The PDK used here is IHP SG13G2 with a modified .lib file: the timing, capacitance and power values were changed, while the .lef, .gds and wire RC files are unchanged. All results below are for the modified .lib, and differ from what the original PDK gives.

<file path="config.mk">
export PLATFORM = ihp-sg13g2
export DESIGN_NAME = io_input_ctrl
export DESIGN_NICKNAME = d
export VERILOG_FILES = /design/src/rtl/io_input_ctrl.sv
export SDC_FILE = /design/constraint.sdc
export NUM_CORES = 1
export LEC_CHECK = 0
export ABC_AREA = 0
export BUFFER_PORTS_ARGS = -buffer_cell sg13g2_buf_1
export CORE_MARGIN = 35
export CORE_UTILIZATION = 30
export CTS_CLUSTER_SIZE = 8
export DETAILED_ROUTE_END_ITERATION = 10
export LIB_FILES = /design/modified/sg13g2_stdcell_typ_1p20V_25C.lib
export PLACE_DENSITY = 0.56
export RECOVER_POWER = 50
export SYNTH_ARGS = -nofsm -noshare
export SYNTH_HDL_FRONTEND = slang
export SYNTH_SLANG_ARGS = --single-unit
</file>
<file path="constraint.sdc">
create_clock -name clk -period 1.8 [get_ports clk]
set_clock_uncertainty 0.2 [all_clocks]
set_input_delay 0.27 -clock clk [delete_from_list [all_inputs] [get_ports clk]]
set_output_delay 0.27 -clock clk [all_outputs]
set_load 0.02 [all_outputs]
</file>
<file path="src/rtl/io_input_ctrl.sv">
`default_nettype none
// ============================================================================
//  Module   : io_input_ctrl
//  Purpose  : Handles user I/O for the KGP_RISC core. A CPU read stalls until
//             a debounced button press captures the switch array. The block
//             also holds the display output register.
//  Revision : 1.0  initial release
// ============================================================================
module io_input_ctrl #(
    parameter int DATA_W     = 32,
    parameter int SW_W       = 5,
    parameter int OUT_W      = 13,
    parameter int DEB_CYCLES = 4
) (
    input  logic              clk,
    input  logic              rst,
    input  logic              rd_req,
    output logic [DATA_W-1:0] rd_data,
    output logic              rd_ack,
    output logic              stall,
    output logic              busy,
    input  logic              button,
    input  logic [SW_W-1:0]   array,
    input  logic              wr_en,
    input  logic [OUT_W-1:0]  wr_data,
    output logic [OUT_W-1:0]  out
);

    localparam int CNT_W = (DEB_CYCLES > 1) ? $clog2(DEB_CYCLES) : 1;
    localparam logic [CNT_W-1:0] C_CNT_MAX = CNT_W'(DEB_CYCLES - 1);

    typedef enum logic [1:0] {
        ST_IDLE       = 2'd0,
        ST_WAIT_REL   = 2'd1,
        ST_WAIT_PRESS = 2'd2,
        ST_ACK        = 2'd3
    } state_t;

    state_t              state_q, state_d;
    logic                btn_s1_q, btn_s2_q;
    logic [SW_W-1:0]     arr_s1_q, arr_s2_q;
    logic                deb_q, deb_d;
    logic                deb_dly_q;
    logic [CNT_W-1:0]    cnt_q, cnt_d;
    logic [DATA_W-1:0]   rd_data_q, rd_data_d;
    logic [OUT_W-1:0]    out_q, out_d;
    logic                w_press;

    assign w_press = deb_q & ~deb_dly_q;

    // Debounce: the level only flips after DEB_CYCLES consecutive differing samples
    always_comb begin
        deb_d = deb_q;
        cnt_d = cnt_q;
        if (btn_s2_q == deb_q) begin
            cnt_d = '0;
        end else if (cnt_q == C_CNT_MAX) begin
            deb_d = btn_s2_q;
            cnt_d = '0;
        end else begin
            cnt_d = cnt_q + CNT_W'(1);
        end
    end

    // Request sequencing; dropping rd_req while waiting aborts without an ack
    always_comb begin
        state_d   = state_q;
        rd_data_d = rd_data_q;
        case (state_q)
            ST_IDLE: begin
                if (rd_req) begin
                    state_d = deb_q ? ST_WAIT_REL : ST_WAIT_PRESS;
                end
            end
            ST_WAIT_REL: begin
                if (!rd_req) begin
                    state_d = ST_IDLE;
                end else if (!deb_q) begin
                    state_d = ST_WAIT_PRESS;
                end
            end
            ST_WAIT_PRESS: begin
                if (!rd_req) begin
                    state_d = ST_IDLE;
                end else if (w_press) begin
                    rd_data_d = DATA_W'(arr_s2_q);
                    state_d   = ST_ACK;
                end
            end
            ST_ACK: begin
                state_d = ST_IDLE;
            end
            default: begin
                state_d = ST_IDLE;
            end
        endcase
    end

    always_comb begin
        out_d = out_q;
        if (wr_en) begin
            out_d = wr_data;
        end
    end

    always_ff @(posedge clk or negedge rst) begin
        if (!rst) begin
            state_q   <= ST_IDLE;
            btn_s1_q  <= 1'b0;
            btn_s2_q  <= 1'b0;
            arr_s1_q  <= '0;
            arr_s2_q  <= '0;
            deb_q     <= 1'b0;
            deb_dly_q <= 1'b0;
            cnt_q     <= '0;
            rd_data_q <= '0;
            out_q     <= '0;
        end else begin
            state_q   <= state_d;
            btn_s1_q  <= button;
            btn_s2_q  <= btn_s1_q;
            arr_s1_q  <= array;
            arr_s2_q  <= arr_s1_q;
            deb_q     <= deb_d;
            deb_dly_q <= deb_q;
            cnt_q     <= cnt_d;
            rd_data_q <= rd_data_d;
            out_q     <= out_d;
        end
    end

    assign rd_data = rd_data_q;
    assign rd_ack  = (state_q == ST_ACK);
    assign busy    = (state_q != ST_IDLE);
    assign stall   = rd_req & ~rd_ack;
    assign out     = out_q;

endmodule
`default_nettype wire
</file>
<file path="ihp-sg13g2_excerpts/config.mk">
# From ihp-sg13g2/config.mk (excerpt)
# A value set with ?= is a default, which the design's own settings replace.
export DONT_USE_CELLS += \
sg13g2_lgcp_1 \
sg13g2_sighold \
sg13g2_slgcp_1 \
sg13g2_dfrbp_2
export CORE_MARGIN ?= 17.5
export PLACE_DENSITY ?= 0.65
export MIN_ROUTING_LAYER    ?= Metal2
export MAX_ROUTING_LAYER    ?= Metal5
</file>
<file path="ihp-sg13g2_excerpts/tech.lef">
# From ihp-sg13g2/lef/sg13g2_tech.lef (excerpt)
LAYER Metal1
  TYPE ROUTING ;
  DIRECTION HORIZONTAL ;
  PITCH 0.42 ;
  WIDTH 0.16 ;
END Metal1
LAYER Metal2
  TYPE ROUTING ;
  DIRECTION VERTICAL ;
  PITCH 0.48 ;
  WIDTH 0.20 ;
END Metal2
LAYER Metal3
  TYPE ROUTING ;
  DIRECTION HORIZONTAL ;
  PITCH 0.42 ;
  WIDTH 0.20 ;
END Metal3
LAYER Metal4
  TYPE ROUTING ;
  DIRECTION VERTICAL ;
  PITCH 0.48 ;
  WIDTH 0.20 ;
END Metal4
LAYER Metal5
  TYPE ROUTING ;
  DIRECTION HORIZONTAL ;
  PITCH 0.42 ;
  WIDTH 0.20 ;
END Metal5
# From ihp-sg13g2/lef/sg13g2_stdcell.lef (excerpt)
SITE CoreSite
  CLASS CORE ;
  SIZE 0.48 BY 3.78 ;
END CoreSite
</file>
<file path="ihp-sg13g2_excerpts/setRC.tcl">
# From ihp-sg13g2/setRC.tcl (excerpt)
# kohm/um and pF/um, for estimates until the routed wires are extracted.
set_layer_rc -layer Metal2 -resistance 2.53519E-03 -capacitance 1.69121E-04
set_layer_rc -layer Metal3 -resistance 1.54329E-03 -capacitance 1.82832E-04
set_layer_rc -layer Metal4 -resistance 6.31424E-04 -capacitance 1.66454E-04
set_layer_rc -layer Metal5 -resistance 6.84051E-04 -capacitance 8.57431E-05
set_wire_rc -signal -resistance 2.07259E-03 -capacitance 1.73072E-04
set_wire_rc -clock -resistance 2.48603E-03 -capacitance 1.44812E-04
</file>
<file path="ihp-sg13g2_excerpts/modified/cells.lib">
/* modified .lib: these are not the original PDK's values */
/* Excerpt of the modified library that the flow read. It holds, for a selection of cell families,
   the type with the most total area after synthesis of the first run. It also covers part of the
   worst setup path after layout of the first run. Some of that path's arcs have their delay table,
   with only the index points near the path's slews and loads. Further tables are examples, with
   their first few index points only. Everything else is left out. */
/* /design/modified/sg13g2_stdcell_typ_1p20V_25C.lib (modified) */
library (sg13g2_stdcell_typ_1p20V_25C) {
  delay_model : table_lookup;
  capacitive_load_unit (1,pf);
  leakage_power_unit : "1pW";
  time_unit : "1ns";
  voltage_unit : "1V";
  input_threshold_pct_fall : 50;
  input_threshold_pct_rise : 50;
  nom_voltage : 1.2;
  output_threshold_pct_fall : 50;
  output_threshold_pct_rise : 50;
  slew_lower_threshold_pct_fall : 20;
  slew_lower_threshold_pct_rise : 20;
  slew_upper_threshold_pct_fall : 80;
  slew_upper_threshold_pct_rise : 80;
  power_lut_template (POWER_7x7ds1) {
    variable_1 : input_transition_time;
    variable_2 : total_output_net_capacitance;
  }
  lu_table_template (TIMING_DELAY_7x7ds1) {
    variable_1 : input_net_transition;
    variable_2 : total_output_net_capacitance;
  }
  power_lut_template (passive_POWER_7x1ds1) {
    variable_1 : input_transition_time;
  }
  cell (sg13g2_and2_1) {
    area : 9.072;
    cell_leakage_power : 104.584;
    pin (X) {
      direction : "output";
      function : "(A*B)";
      timing () {
        related_pin : "B";
        timing_sense : positive_unate;
        timing_type : combinational;
        cell_fall (TIMING_DELAY_7x7ds1) {
          index_1 ("0.0186, 0.0966");
          index_2 ("0.001, 0.0234");
          values ( \
            "0.0995406, 0.191103", \
            "0.157733, 0.251128" \
          );
        }
      }
    }
    pin (A) {
      direction : "input";
      capacitance : 0.00249171;
      rise_capacitance : 0.00249348;
      fall_capacitance : 0.00248993;
    }
    pin (B) {
      direction : "input";
      capacitance : 0.0024854;
      rise_capacitance : 0.00253771;
      fall_capacitance : 0.00243309;
    }
  }
  cell (sg13g2_buf_1) {
    area : 7.2576;
    cell_leakage_power : 80.5314;
    pin (X) {
      direction : "output";
      function : "A";
      timing () {
        related_pin : "A";
        timing_sense : positive_unate;
        timing_type : combinational;
        cell_rise (TIMING_DELAY_7x7ds1) {
          index_1 ("0.0186, 0.0966");
          index_2 ("0.0234, 0.039");
          values ( \
            "0.108396, 0.149358", \
            "0.140274, 0.181302" \
          );
        }
      }
      internal_power () {
        related_pin : "A";
        rise_power (POWER_7x7ds1) {
          index_1 ("0.0186, 0.0966");
          index_2 ("0.001, 0.0234, 0.039");
          values ( \
            "0.00457154, 0.00489954, 0.00489111", \
            "0.00435444, 0.00462329, 0.00468473" \
          );
        }
      }
    }
    pin (A) {
      direction : "input";
      capacitance : 0.00187861;
      rise_capacitance : 0.00190297;
      fall_capacitance : 0.00185426;
    }
  }
  cell (sg13g2_dfrbpq_1) {
    area : 48.9888;
    cell_leakage_power : 587.093;
    pin (Q) {
      direction : "output";
      function : "IQ";
      timing () {
        related_pin : "CLK";
        timing_sense : non_unate;
        timing_type : rising_edge;
        cell_fall (TIMING_DELAY_7x7ds1) {
          index_1 ("0.0186, 0.0966");
          index_2 ("0.001, 0.0234");
          values ( \
            "0.146571, 0.198662", \
            "0.182299, 0.23451" \
          );
        }
      }
    }
    pin (CLK) {
      direction : "input";
      capacitance : 0.00276968;
      rise_capacitance : 0.00296935;
      fall_capacitance : 0.00253673;
      internal_power () {
        rise_power (passive_POWER_7x1ds1) {
          index_1 ("0.0186, 0.0966, 0.174");
          values ( \
            "0.0128143, 0.0123662, 0.0123968" \
          );
        }
      }
    }
    pin (D) {
      direction : "input";
      capacitance : 0.00141962;
      rise_capacitance : 0.00140953;
      fall_capacitance : 0.00142972;
    }
    pin (RESET_B) {
      direction : "input";
      capacitance : 0.00508666;
      rise_capacitance : 0.00509659;
      fall_capacitance : 0.00507838;
    }
    ff (IQ,IQN) {
      clear : "RESET_B'";
      clocked_on : "CLK";
      next_state : "D";
    }
  }
  cell (sg13g2_mux2_1) {
    area : 18.144;
    cell_leakage_power : 290.68;
    pin (X) {
      direction : "output";
      function : "(!S*A0)+(S*A1)";
      timing () {
        related_pin : "A0";
        timing_sense : positive_unate;
        timing_type : combinational;
        cell_rise (TIMING_DELAY_7x7ds1) {
          index_1 ("0.0186, 0.0966");
          index_2 ("0.001, 0.0234, 0.039");
          values ( \
            "0.101091, 0.191455, 0.248255", \
            "0.146533, 0.237323, 0.294246" \
          );
        }
      }
      internal_power () {
        related_pin : "S";
        rise_power (POWER_7x7ds1) {
          index_1 ("0.0186, 0.0966");
          index_2 ("0.001, 0.0234, 0.039");
          values ( \
            "0.00680758, 0.00709303, 0.00711365", \
            "0.00673907, 0.00701005, 0.00705385" \
          );
        }
      }
    }
    pin (A0) {
      direction : "input";
      capacitance : 0.00247469;
      rise_capacitance : 0.00251248;
      fall_capacitance : 0.00243689;
    }
    pin (A1) {
      direction : "input";
      capacitance : 0.0025673;
      rise_capacitance : 0.00260494;
      fall_capacitance : 0.00252966;
    }
    pin (S) {
      direction : "input";
      capacitance : 0.00449478;
      rise_capacitance : 0.00453597;
      fall_capacitance : 0.00445359;
    }
  }
  cell (sg13g2_nand4_1) {
    area : 10.8864;
    cell_leakage_power : 65.9317;
    pin (Y) {
      direction : "output";
      function : "!(A*B*C*D)";
      timing () {
        related_pin : "A";
        timing_sense : negative_unate;
        timing_type : combinational;
        cell_rise (TIMING_DELAY_7x7ds1) {
          index_1 ("0.0186, 0.0966");
          index_2 ("0.001, 0.0234, 0.039");
          values ( \
            "0.0267093, 0.0889374, 0.131309", \
            "0.0514748, 0.131318, 0.174969" \
          );
        }
      }
    }
    pin (A) {
      direction : "input";
      capacitance : 0.00267006;
      rise_capacitance : 0.0026993;
      fall_capacitance : 0.00264081;
    }
    pin (B) {
      direction : "input";
      capacitance : 0.00279962;
      rise_capacitance : 0.00288949;
      fall_capacitance : 0.00270973;
    }
    pin (C) {
      direction : "input";
      capacitance : 0.00281704;
      rise_capacitance : 0.00291873;
      fall_capacitance : 0.00271534;
    }
    pin (D) {
      direction : "input";
      capacitance : 0.00278939;
      rise_capacitance : 0.00290278;
      fall_capacitance : 0.002676;
    }
  }
  cell (sg13g2_nor2_1) {
    area : 7.2576;
    cell_leakage_power : 97.0205;
    pin (Y) {
      direction : "output";
      function : "!(A+B)";
    }
    pin (A) {
      direction : "input";
      capacitance : 0.00285824;
      rise_capacitance : 0.00283145;
      fall_capacitance : 0.00288503;
    }
    pin (B) {
      direction : "input";
      capacitance : 0.00274392;
      rise_capacitance : 0.0028132;
      fall_capacitance : 0.00267462;
    }
  }
  cell (sg13g2_nor2b_1) {
    area : 9.072;
    pin (Y) {
      direction : "output";
      function : "!(A+!B_N)";
      timing () {
        related_pin : "A";
        timing_sense : negative_unate;
        timing_type : combinational;
        cell_rise (TIMING_DELAY_7x7ds1) {
          index_1 ("0.0186, 0.0966");
          index_2 ("0.001, 0.0234");
          values ( \
            "0.0324962, 0.154641", \
            "0.0535938, 0.187091" \
          );
        }
      }
    }
    pin (A) {
      direction : "input";
      capacitance : 0.00274807;
      rise_capacitance : 0.00281754;
      fall_capacitance : 0.00267861;
    }
    pin (B_N) {
      direction : "input";
      capacitance : 0.00212997;
      rise_capacitance : 0.00215836;
      fall_capacitance : 0.0021016;
    }
  }
  cell (sg13g2_o21ai_1) {
    area : 9.072;
    cell_leakage_power : 84.8488;
    pin (Y) {
      direction : "output";
      function : "!((A1+A2)*B1)";
      timing () {
        related_pin : "A1";
        timing_sense : negative_unate;
        timing_type : combinational;
        cell_rise (TIMING_DELAY_7x7ds1) {
          index_1 ("0.0186, 0.0966");
          index_2 ("0.001, 0.0234");
          values ( \
            "0.10962, 0.366748", \
            "0.156371, 0.419892" \
          );
        }
      }
    }
    pin (A1) {
      direction : "input";
      capacitance : 0.00279839;
      rise_capacitance : 0.00287527;
      fall_capacitance : 0.0027215;
    }
    pin (A2) {
      direction : "input";
      capacitance : 0.0027727;
      rise_capacitance : 0.00292786;
      fall_capacitance : 0.00261754;
    }
    pin (B1) {
      direction : "input";
      capacitance : 0.00266399;
      rise_capacitance : 0.00273868;
      fall_capacitance : 0.0025893;
    }
  }
  cell (sg13g2_or2_2) {
    area : 10.8864;
    cell_leakage_power : 132.814;
    pin (X) {
      direction : "output";
      function : "(A+B)";
      timing () {
        related_pin : "A";
        timing_sense : positive_unate;
        timing_type : combinational;
        cell_rise (TIMING_DELAY_7x7ds1) {
          index_1 ("0.0186, 0.0966, 0.174");
          index_2 ("0.001, 0.0468");
          values ( \
            "0.0659116, 0.136805", \
            "0.107041, 0.178695", \
            "0.135137, 0.208913" \
          );
        }
      }
    }
    pin (A) {
      direction : "input";
      capacitance : 0.00302099;
      rise_capacitance : 0.00300658;
      fall_capacitance : 0.00303542;
    }
    pin (B) {
      direction : "input";
      capacitance : 0.00280886;
      rise_capacitance : 0.00287332;
      fall_capacitance : 0.0027444;
    }
  }
  cell (sg13g2_tielo) {
    area : 7.2576;
    cell_leakage_power : 60.7404;
    pin (L_LO) {
      direction : "output";
      function : "0";
    }
  }
  cell (sg13g2_xnor2_1) {
    area : 14.5152;
    cell_leakage_power : 149.971;
    pin (Y) {
      direction : "output";
      function : "!(A^B)";
      timing () {
        related_pin : "A";
        timing_sense : non_unate;
        timing_type : combinational;
        cell_rise (TIMING_DELAY_7x7ds1) {
          index_1 ("0.0186, 0.0966, 0.174");
          index_2 ("0.001, 0.0234, 0.039");
          values ( \
            "0.056028, 0.192007, 0.284637", \
            "0.0843959, 0.22514, 0.318145", \
            "0.102019, 0.253758, 0.347566" \
          );
        }
      }
    }
    pin (A) {
      direction : "input";
      capacitance : 0.0053407;
      rise_capacitance : 0.00537223;
      fall_capacitance : 0.00530917;
    }
    pin (B) {
      direction : "input";
      capacitance : 0.00483389;
      rise_capacitance : 0.00485413;
      fall_capacitance : 0.00481366;
    }
  }
}
</file>
# results with the modified .lib
**Word level (Yosys, flattened, before mapping)**

Cells that the tools add are included.
Widths: inputs -> output; s select.

- Reduce and logical (&&, ||, !) cells: 5
- Add/sub/neg operators: 1
- Equal/unequal tests: 8
- Muxes and demuxes: 9
- Bitwise logic cells: 5

Operators by type and width:

| operator | count |
|---|---|
| $mux 2 | 8 |
| $pmux 2 s4 | 1 |
| $eq 2x2->1 const B | 3 |
| $ne 3x3->1 const B | 2 |
| $reduce_and 3->1 | 2 |
| $not 1->1 | 3 |
| $add 2x1->2 const B | 1 |
| $and 1x1->1 | 2 |
| $eq 2x1->1 const B | 1 |
| $logic_not 2->1 | 1 |
| $ne 2x2->1 const B | 1 |
| $reduce_and 2->1 | 1 |
| $reduce_bool 2->1 | 1 |
| $eq 1x1->1 | 1 |

- Bits of input ports: 23
- Logic and storage cells: 38
- Register bits after elaboration: 36
- Output and inout port bits: 48

**Longest topological paths before layout**

Gate-level depths: netlist of the first run.

- Word-level depth: 5
- Mapped depth: 4
- Depth with buffers taken out: 3

**Worst setup path after synthesis of the first run**

OpenSTA, ideal clock, no wires.

- Path type: register to register
- Start: register state_q[1]
- End: register state_q[1]
- Buffers on the path: 0
- Required time: 1.483 ns
- Arrival time: 0.768 ns
- Period minus slack after synthesis: 1.085 ns
- Stages on the path, launching flop included: 4
- Slack: 0.715 ns
- Library setup time: 0.117 ns
- Cell sequence: dfrbpq_1 -> and2_1 -> nor2b_1 -> and2_1

- Elaborated cells between the ends (all ways): 9
- Classes of those cells: eq/ne: 6; mux: 1; reduce/logical: 2

RTL lines:

| item | RTL line | text |
|---|---|---|
| start: declaration | 39 | `state_t state_q, state_d;` |
| start signal: assignment | 119 | `state_q <= state_d;` |
| $eq 2x2->1 | n/a |  |
| via rd_ack | 19 | `output logic rd_ack,` |
| $pmux 2 s4 | 69 | `case (state_q)` |

The timed path passes the listed nets, and every way through them passes these cells.
A chain may end at the register's enable or synchronous reset.

**Final worst setup path of the first run**

- Start: register state_q[1]
- End: output port stall

- Word-level cells in the longest chain between the ends: 3

Ends and longest elaborated chain:

| item | RTL line | text |
|---|---|---|
| $eq 2x2->1 | 133 | `assign rd_ack = (state_q == ST_ACK);` |
| $not 1->1 | 135 | `assign stall = rd_req & ~rd_ack;` |
| $and 1x1->1 | 135 |  |
| end: declaration | 20 | `output logic stall,` |

Every way passes these cells.

**Use of the excerpt's cells after synthesis of the first run**

Instances and area:

| library cell | count | total area (um2) |
|---|---|---|
| dfrbpq_1 | 36 | 1,763.6 |
| mux2_1 | 19 | 344.7 |
| buf_1 | 27 | 196.0 |
| xnor2_1 | 2 | 29.0 |
| and2_1 | 2 | 18.1 |
| nor2_1 | 2 | 14.5 |
| nand4_1 | 1 | 10.9 |
| or2_2 | 1 | 10.9 |
| nor2b_1 | 1 | 9.1 |
| o21ai_1 | 1 | 9.1 |
| tielo | 1 | 7.3 |
| types not in the excerpt (6) | 6 | 63.5 |
| all cells | 99 | 2,476.7 |

**Slew, load and delay along the final worst setup path of the first run**

Loads are pin plus wire capacitance. Wire resistance can move a delay away from a plain table lookup.

- Path type: register to output
- Clock arrival at the launching flip-flop: 0.1953 ns

Arcs:

| library cell | pins | transitions | wire delay to the input (ns) | input slew (ns) | load (pF) | arc delay (ns) |
|---|---|---|---|---|---|---|
| dfrbpq_1 | CLK->Q | rise->fall | 0.0000 | 0.0362 | 0.0182 | 0.1945 |
| and2_1 | B->X | fall->fall | 0.0003 | 0.0606 | 0.0076 | 0.1582 |
| nor2b_1 | A->Y | fall->rise | 0.0001 | 0.0555 | 0.0066 | 0.0743 |
| buf_1 | A->X | rise->rise | 0.0000 | 0.0699 | 0.0241 | 0.1309 |

- Arrival time: 0.7543 ns
- Required time: 1.3300 ns
- Slack: 0.5757 ns

# results with the modified .lib
==> impl_metrics.yaml, run 1 <==
outcome:
  outcome: "finished clean"
detailed_routing:
  routedWlPerCell_um: 32.1
  metal3_length_um: 2730
  drtIter0Drc: 16
  viasPerCell: 4.55
  postRouteAntennaNets: 0
  dr.max_layer_used: "Metal3"
  wl_metal2_um: 2730
  wl_metal4_um: 0
  first_pass_iters: 3
  routed_wl_um: 5460
  drc: 0
  vias: 773
yosys:
  yosys_warnings: 1
  syn_inst: 99
  avgSynthCellArea_um2: 25.0
  synth-seq-cells: 36
  ys_types: 17
  seq_area_frac_synth_pct: 71.2
  synthesis.area_um2: 2480
critical_path:
  startpoint: "state_q[1]"
  critPathKind: "flip-flop to output pin"
  cp_max_fo: 5
  worst_ep_required_time_ns: 1.33
  rr_worst_depth: 3
  arrival_ns: 0.75
  worst-path-stages: 3
  reg2reg_to: "rd_data[4]"
  worstReg2RegStart: "state_q[0]"
  cp-endpoint: "stall"
  critical_path_buf_inv_count: 1
  path_cells: "and2_1, nor2b_1, buf_1"
  max_stage_delay_ns: 0.19
  cpMaxStageDelayCell: "dfrbpq_1"
  endpoint_kind: "output pin"
  cpLargestDelayFamily: "simple AND/OR/NAND/NOR gates"
  reg2reg_slack_ns: 0.68
  startpoint_type: "flip-flop"
clock_tree:
  clock_latency_ns: 0.20
  h-tree-depth: 3
  cts_root_buffer: "buf_4"
  cts_resized: 0
  cts_buffers: 9
  clk_pin_slew_ns: 0.04
  clock_sinks: 36
  cts_tree: "done"
  cts.path.max_buffers: 2
grt:
  antenna_found_initial: 0
  grt_pass1_wl_um: 7330
  grt_max_degree: 9
  overflow: 0
  grt_pass1_vias: 880
  grt_use_total_pct: 2.90
sta:
  rsz0062_at_grt: "false"
  finalMaxSlewViolations: 0
  maxSlewHeadroom_pct: 87.5
  hold_violations: 0
  fanout_violations: 0
  setup_tns_ns: 0
  fin_crit_sh_pct: 68.0
  worstMarginPinSlew_ns: 0.313
  fin_crit_ns: 1.22
  max_freq_mhz: 817
  setup_viol: 0
power:
  leakagePower_nw: 326
  power_mw: 2.17
  ir_worst_vdd_mv: 3.72
  power_density_nw_per_um2: 681
final_layout:
  fin_nets: 191
  drive_above_1_share_pct: 8.82
  synthToLayoutAreaGrowth_pct: 28.6
  mostFrequentLayoutCell: "buf_1"
  mostFrequentLayoutCells: "buf_1, dfrbpq_1, tielo, mux2_1, buf_4"
  diodes: 0
die:
  chipWidth_um: 161
  start_util_pct: 31.4
  dieArea_um2: 25900
  core_region_area_um2: 7890
  die_h_um: 161
  tap_cells: 0
  rows: 23
  top_level_ports: 71
place:
  dp_hpwl_um: 4670
  io_buffers: 43
  globalplace.congestion: 0.552
run:
  drv_cap: 0
hold_path:
  min_from: "deb_q"
  worstHoldPathType: "flip-flop to flip-flop"
metal layers:
metal | vias to the layer above | GRT usage [%]
Metal1 | 440 | -
Metal2 | 333 | 6.83
Metal3 | 0 | 4.95
Metal4 | 0 | 0
Metal5 | - | 0
Yosys cell counts:
library cell / count / area, um^2
nor2_2: 1 / 10.9
nor2_1: 2 / 14.5
tielo: 1 / 7.26
nor2b_1: 1 / 9.07
buf_1: 27 / 196
nand2_1: 1 / 7.26
mux2_1: 19 / 345
buf_4: 1 / 14.5
buf_2: 1 / 9.07
or2_2: 1 / 10.9
and3_1: 1 / 12.7
o21ai_1: 1 / 9.07
nand4_1: 1 / 10.9
nand2b_1: 1 / 9.07
xnor2_1: 2 / 29.0
dfrbpq_1: 36 / 1760
and2_1: 2 / 18.1
flip-flops by register name, summed over array words and instances, names as in the netlist:
register / cells
arr_s2_q: 5
btn_s2_q: 1
deb_dly_q: 1
rd_data: 5
deb_q: 1
out: 13
state_q: 2
btn_s1_q: 1
arr_s1_q: 5
cnt_q: 2
through the flow:
stage	hold WS, ns	util (%)	cells	cell area, um^2	setup WS (ns)
finish	0.0581	40.4	170	3190	0.576
global route	0.0523	40.4	170	3190	0.497
CTS	0.0626	40.4	170	3190	0.551
detailed placement	-0.0252	35.5	145	2800	0.587
global placement	-0.0243	35.5	145	2800	0.604
floorplan	-0.0258	-	125	2670	0.715
report_power, final:
| part | total [mW] | internal (mW) | switching [mW] |
|---|---|---|---|
| sequential | 1.51 | 1.46 | 0.0550 |
| clock | 0.379 | 0.210 | 0.169 |
| combinational | 0.276 | 0.112 | 0.164 |
repair_timing:
item,4_1_cts,5_1_grt
hold buffers,12,0
setup buffers,0,0
hold endpoints to repair,12,0
logic make-up (layout without fill, tap and decap cells):
family	after synthesis	after routing	share of synthesized area [%]
other	1	27	0.293
DFF	36	36	71.2
AOI/OAI and AO/OA	1	1	0.366
and+or+nand+nor	11	11	4.18
muxes	19	19	13.9
xor gates and xnor gates	2	2	1.17
buffers and inverters	29	74	8.86
worst min path at each step:
stage | endpoint | depth (start not counted)
finish | deb_dly_q | 0
global route | out[2] | 2
CTS | deb_dly_q | 0
detailed placement | arr_s2_q[0] | 0
global placement | arr_s2_q[0] | 0
floorplan | arr_s2_q[0] | 0
final cells by class:
cell class / instances / area (um^2)
fillers: 473 / 4700
flip-flops and latches: 36 / 1760
repair buffers: 61 / 552
multi-input cells: 33 / 486
tie cells: 27 / 196
clock buffers: 13 / 189
Note: power is estimated with default switching activity, not from simulation.
==> run 2: changes to the inputs <==
==> constraint.sdc (replaced) <==
create_clock -name clk -period 1.3 [get_ports clk]
set_clock_uncertainty 0.2 [all_clocks]
set_input_delay 0.195 -clock clk [delete_from_list [all_inputs] [get_ports clk]]
set_output_delay 0.195 -clock clk [all_outputs]
set_load 0.02 [all_outputs]
# results with the modified .lib
==> impl_metrics.yaml, run 2 (synthesized netlist as in run 1, its figures left out) <==
final_layout:
  largest_register_ffs: 13
  drive_above_1_share_pct: 8.84
  fillerInstances: 482
  mostFrequentLayoutCell: "buf_1"
  mostFrequentLayoutCells: "buf_1, dfrbpq_1, tielo, dlygate4sd3_1, mux2_1"
  diodes: 0
  synthToLayoutAreaGrowth_pct: 35.2
  seq_area_um2: 1760
  multi_input_area_um2: 486
  fin_nets: 202
  final_cells: 181
sta:
  hold_violations: 0
  setup_viol: 0
  worstMarginPinSlew_ns: 0.196
  max_freq_mhz: 870
  setup_tns_ns: 0
  fin_crit_sh_pct: 88.4
  fin_crit_ns: 1.15
  finalMaxSlewViolations: 0
  fanout_violations: 0
  rsz0062_at_grt: "false"
  maxSlewHeadroom_pct: 92.2
detailed_routing:
  routed_wl_um: 5660
  postRouteAntennaNets: 0
  routedWlPerCell_um: 31.3
  vias: 833
  drc: 0
  first_pass_iters: 2
  viasPerCell: 4.60
  drtIter0Drc: 30
place:
  dp_cells: 147
  dp_hpwl_um: 4700
  globalplace.congestion: 0.554
  io_buffers: 43
clock_tree:
  clk_pin_slew_ns: 0.04
  cts.path.max_buffers: 2
  cts_root_buffer: "buf_4"
  cts_buffers: 9
  postCtsSetupBuffers: 0
  h-tree-depth: 3
  clock_sinks: 36
  cts_tree: "done"
  clock_latency_ns: 0.20
power:
  power_mw: 3.03
  leakagePower_nw: 315
  power_density_nw_per_um2: 904
  ir_worst_vdd_mv: 4.66
critical_path:
  cp_max_fo: 5
  startpoint_type: "flip-flop"
  worst_ep_required_time_ns: 0.90
  critPathKind: "flip-flop to output pin"
  arrival_ns: 0.75
  endpoint_kind: "output pin"
die:
  top_level_ports: 71
  tap_cells: 0
  core_region_area_um2: 7890
  start_util_pct: 31.4
  chipWidth_um: 161
  rows: 23
  die_h_um: 161
  dieArea_um2: 25900
grt:
  antenna_found_initial: 0
  grt_max_degree: 9
  grt_pass1_vias: 917
  overflow: 0
  grt_use_total_pct: 2.96
  grt_pass1_wl_um: 7640
run:
  drv_cap: 0
outcome:
  outcome: "finished clean"
hold_path:
  worstHoldPathType: "input pin to flip-flop"
run 2: where the power goes:
part | internal [mW] | switching [mW]
Combinational | 0.168 | 0.230
Sequential | 2.02 | 0.0748
Clock | 0.291 | 0.243
Total | 2.48 | 0.549
run 2: metrics by stage:
| stage | hold WS [ns] | setup WS (ns) | instance area [um^2] | utilization [%] |
|---|---|---|---|---|
| 2_1_floorplan | -0.0258 | 0.215 | 2670 | - |
| 3_3_place_gp | -0.0249 | 0.278 | 2820 | 35.8 |
| 3_5_place_dp | -0.0250 | 0.242 | 2820 | 35.8 |
| 4_1_cts | 0.00108 | 0.140 | 3260 | 41.3 |
| 5_1_grt | 0.00201 | 0.0600 | 3350 | 42.5 |
| 6_report | 0.0145 | 0.151 | 3350 | 42.5 |
run 2: routing by layer:
metal / vias up / global-route usage, % / routed length (um)
Metal1: 461 / - / -
Metal5: - / 0 / 0
Metal3: 4 / 5.11 / 2820
Metal4: 0 / 0 / 6
Metal2: 368 / 6.89 / 2830
run 2: cell type report:
cell class / count / share of cell area, %
flip-flops and latches: 36 / 52.7
tie cells: 27 / 5.85
multi-input cells: 33 / 14.5
clock buffers: 13 / 5.63
repair buffers: 72 / 21.3
run 2: worst max-delay path: stages, from the launching register on:
cell      delay, ns
dfrbpq_1       0.20
and2_1         0.15
nor2b_1        0.08
buf_1          0.14
run 2: path summary, 6_finish.rpt:
path	startpoint	endpoint	slack, ns	depth (start not counted)
worst max-delay path	state_q[1]	stall	0.15	3
worst min-delay path	wr_data[8]	out[8]	0.01	2
worst max register to register	state_q[0]	rd_data[2]	0.29	4
worst min register to register	deb_q	deb_dly_q	0.06	0
max in group asynchronous	rst	state_q[1]	0.42	3
min in group asynchronous	rst	out[9]	0.06	1
run 2: what timing repair did:
action,in CTS,in global routing
hold buffers,15,6
setup endpoints to repair,0,0
resized for setup,0,0
endpoints found under the hold margin,15,6
==> run 3: changes to the inputs <==
--- a/config.mk
+++ b/config.mk
@@ -11,6 +11,7 @@
 export CORE_UTILIZATION = 30
 export CTS_CLUSTER_SIZE = 8
 export DETAILED_ROUTE_END_ITERATION = 10
+export HOLD_SLACK_MARGIN = 0.03
 export LIB_FILES = /design/modified/sg13g2_stdcell_typ_1p20V_25C.lib
 export PLACE_DENSITY = 0.56
 export RECOVER_POWER = 50
# results with the modified .lib
==> impl_metrics.yaml, run 3 (synthesized netlist as in run 1, its figures left out) <==
final_layout:
  largest_register_ffs: 13
  diodes: 0
  drive_above_1_share_pct: 8.65
  seq_area_um2: 1760
  multi_input_area_um2: 486
  fin_nets: 206
  mostFrequentLayoutCells: "buf_1, dfrbpq_1, tielo, dlygate4sd3_1, mux2_1"
  final_cells: 185
  fin_area_um2: 3410
  synthToLayoutAreaGrowth_pct: 37.9
  mostFrequentLayoutCell: "buf_1"
  fillerInstances: 470
clock_tree:
  clock_latency_ns: 0.20
  clock_sinks: 36
  cts.path.max_buffers: 2
  cts_tree: "done"
  h-tree-depth: 3
  clk_pin_slew_ns: 0.04
  cts_buffers: 9
  cts_root_buffer: "buf_4"
grt:
  grt_max_degree: 9
  grt_pass1_wl_um: 7770
  grt_use_total_pct: 2.99
  overflow: 0
  antenna_found_initial: 0
  grt_pass1_vias: 961
critical_path:
  arrival_ns: 0.76
  startpoint_type: "flip-flop"
  critPathKind: "flip-flop to output pin"
  reg2reg_to: "rd_data[2]"
  path_cells: "and2_1, nor2b_1, buf_1"
  critical_path_buf_inv_count: 1
  cpMaxStageDelayCell: "dfrbpq_1"
  rr_worst_depth: 4
  cp_max_fo: 5
  worst_ep_required_time_ns: 0.90
  endpoint_kind: "output pin"
  worstReg2RegStart: "state_q[0]"
  cpLargestDelayFamily: "simple AND/OR/NAND/NOR gates"
  max_stage_delay_ns: 0.20
  reg2reg_slack_ns: 0.28
sta:
  rsz0062_at_grt: "false"
  fanout_violations: 0
  max_freq_mhz: 868
  setup_tns_ns: 0
  hold_violations: 0
  finalMaxSlewViolations: 0
  fin_crit_sh_pct: 88.6
  fin_crit_ns: 1.15
  fin_ws_ns: 0.148
  worstMarginPinSlew_ns: 0.196
  maxSlewHeadroom_pct: 92.2
  setup_viol: 0
power:
  combPwrFrac_pct: 13.3
  ir_worst_vdd_mv: 4.66
  power_mw: 3.04
  p_sw_mw: 0.554
  p_int_mw: 2.48
  clkPwrFrac_pct: 17.7
  leakagePower_nw: 313
  seqPwrFrac_pct: 69.0
  power_density_nw_per_um2: 889
  swShare_pct: 18.2
hold_path:
  min_from: "rd_req"
  holdPathEnd: "state_q[0]"
  worstHoldPathType: "input pin to flip-flop"
  min_path_cells: 2
detailed_routing:
  drc: 0
  vias: 838
  routed_wl_um: 5620
  first_pass_iters: 3
  routedWlPerCell_um: 30.4
  viasPerCell: 4.53
  metal3_length_um: 2810
  postRouteAntennaNets: 0
  wl_metal2_um: 2810
  wl_metal4_um: 1
  drtIter0Drc: 34
die:
  core_region_area_um2: 7890
  start_util_pct: 31.4
  chipWidth_um: 161
  die_h_um: 161
  dieArea_um2: 25900
  top_level_ports: 71
  tap_cells: 0
  rows: 23
place:
  globalplace.congestion: 0.554
  dp_hpwl_um: 4700
  postPlaceCellArea_um2: 2820
  dp_cells: 147
  io_buffers: 43
  pre_cts_ws_ns: 0.242
run:
  drv_cap: 0
outcome:
  outcome: "finished clean"
## run 3: cell types whose count changed in the layout (fill, tap and decap cells not counted)
cell / delta
dlygate4sd3_1: +4
## run 3: area by class of cell
class | instances | share of cell area [%]
tie cells | 27 | 5.74
multi-input cells | 33 | 14.2
clock buffers | 13 | 5.53
repair buffers | 76 | 22.8
flip-flops and latches | 36 | 51.6
## run 3: how the worst max path moves through the flow
stage / cells after the start / from / to
2_1_floorplan: 3 / state_q[1] / state_q[1]
3_3_place_gp: 3 / wr_en / out[5]
3_5_place_dp: 3 / wr_en / out[9]
4_1_cts: 3 / state_q[1] / stall
5_1_grt: 3 / state_q[1] / stall
6_report: 3 / state_q[1] / stall
## run 3: power groups by stage
stage	Combinational (mW)	Sequential, mW	Clock (mW)
after detailed placement	0.373	2.11	0
after floorplan	0.187	2.16	0
after global routing	0.442	2.11	0.599
final	0.405	2.10	0.536
after global placement	0.364	2.11	0
after CTS	0.412	2.10	0.548
## run 3: routing by layer
layer	vias up	global-route usage, %	part of all wire, %
Metal5	-	0	0
Metal3	2	5.12	50
Metal1	470	-	-
Metal2	366	7.00	50
Metal4	0	0	0.018
## run 3: metrics by stage
step	util, %	hold WS [ns]
2_1_floorplan	-	-0.0258
3_5_place_dp	35.8	-0.0250
3_3_place_gp	35.8	-0.0249
4_1_cts	43.3	0.0358
5_1_grt	43.3	0.0363
6_report	43.3	0.0366
## run 3: timing repair
item / in CTS / in global routing
setup buffers: 0 / 0
hold endpoints to repair: 25 / 0
gates resized for setup: 0 / 0
hold buffers: 25 / 0
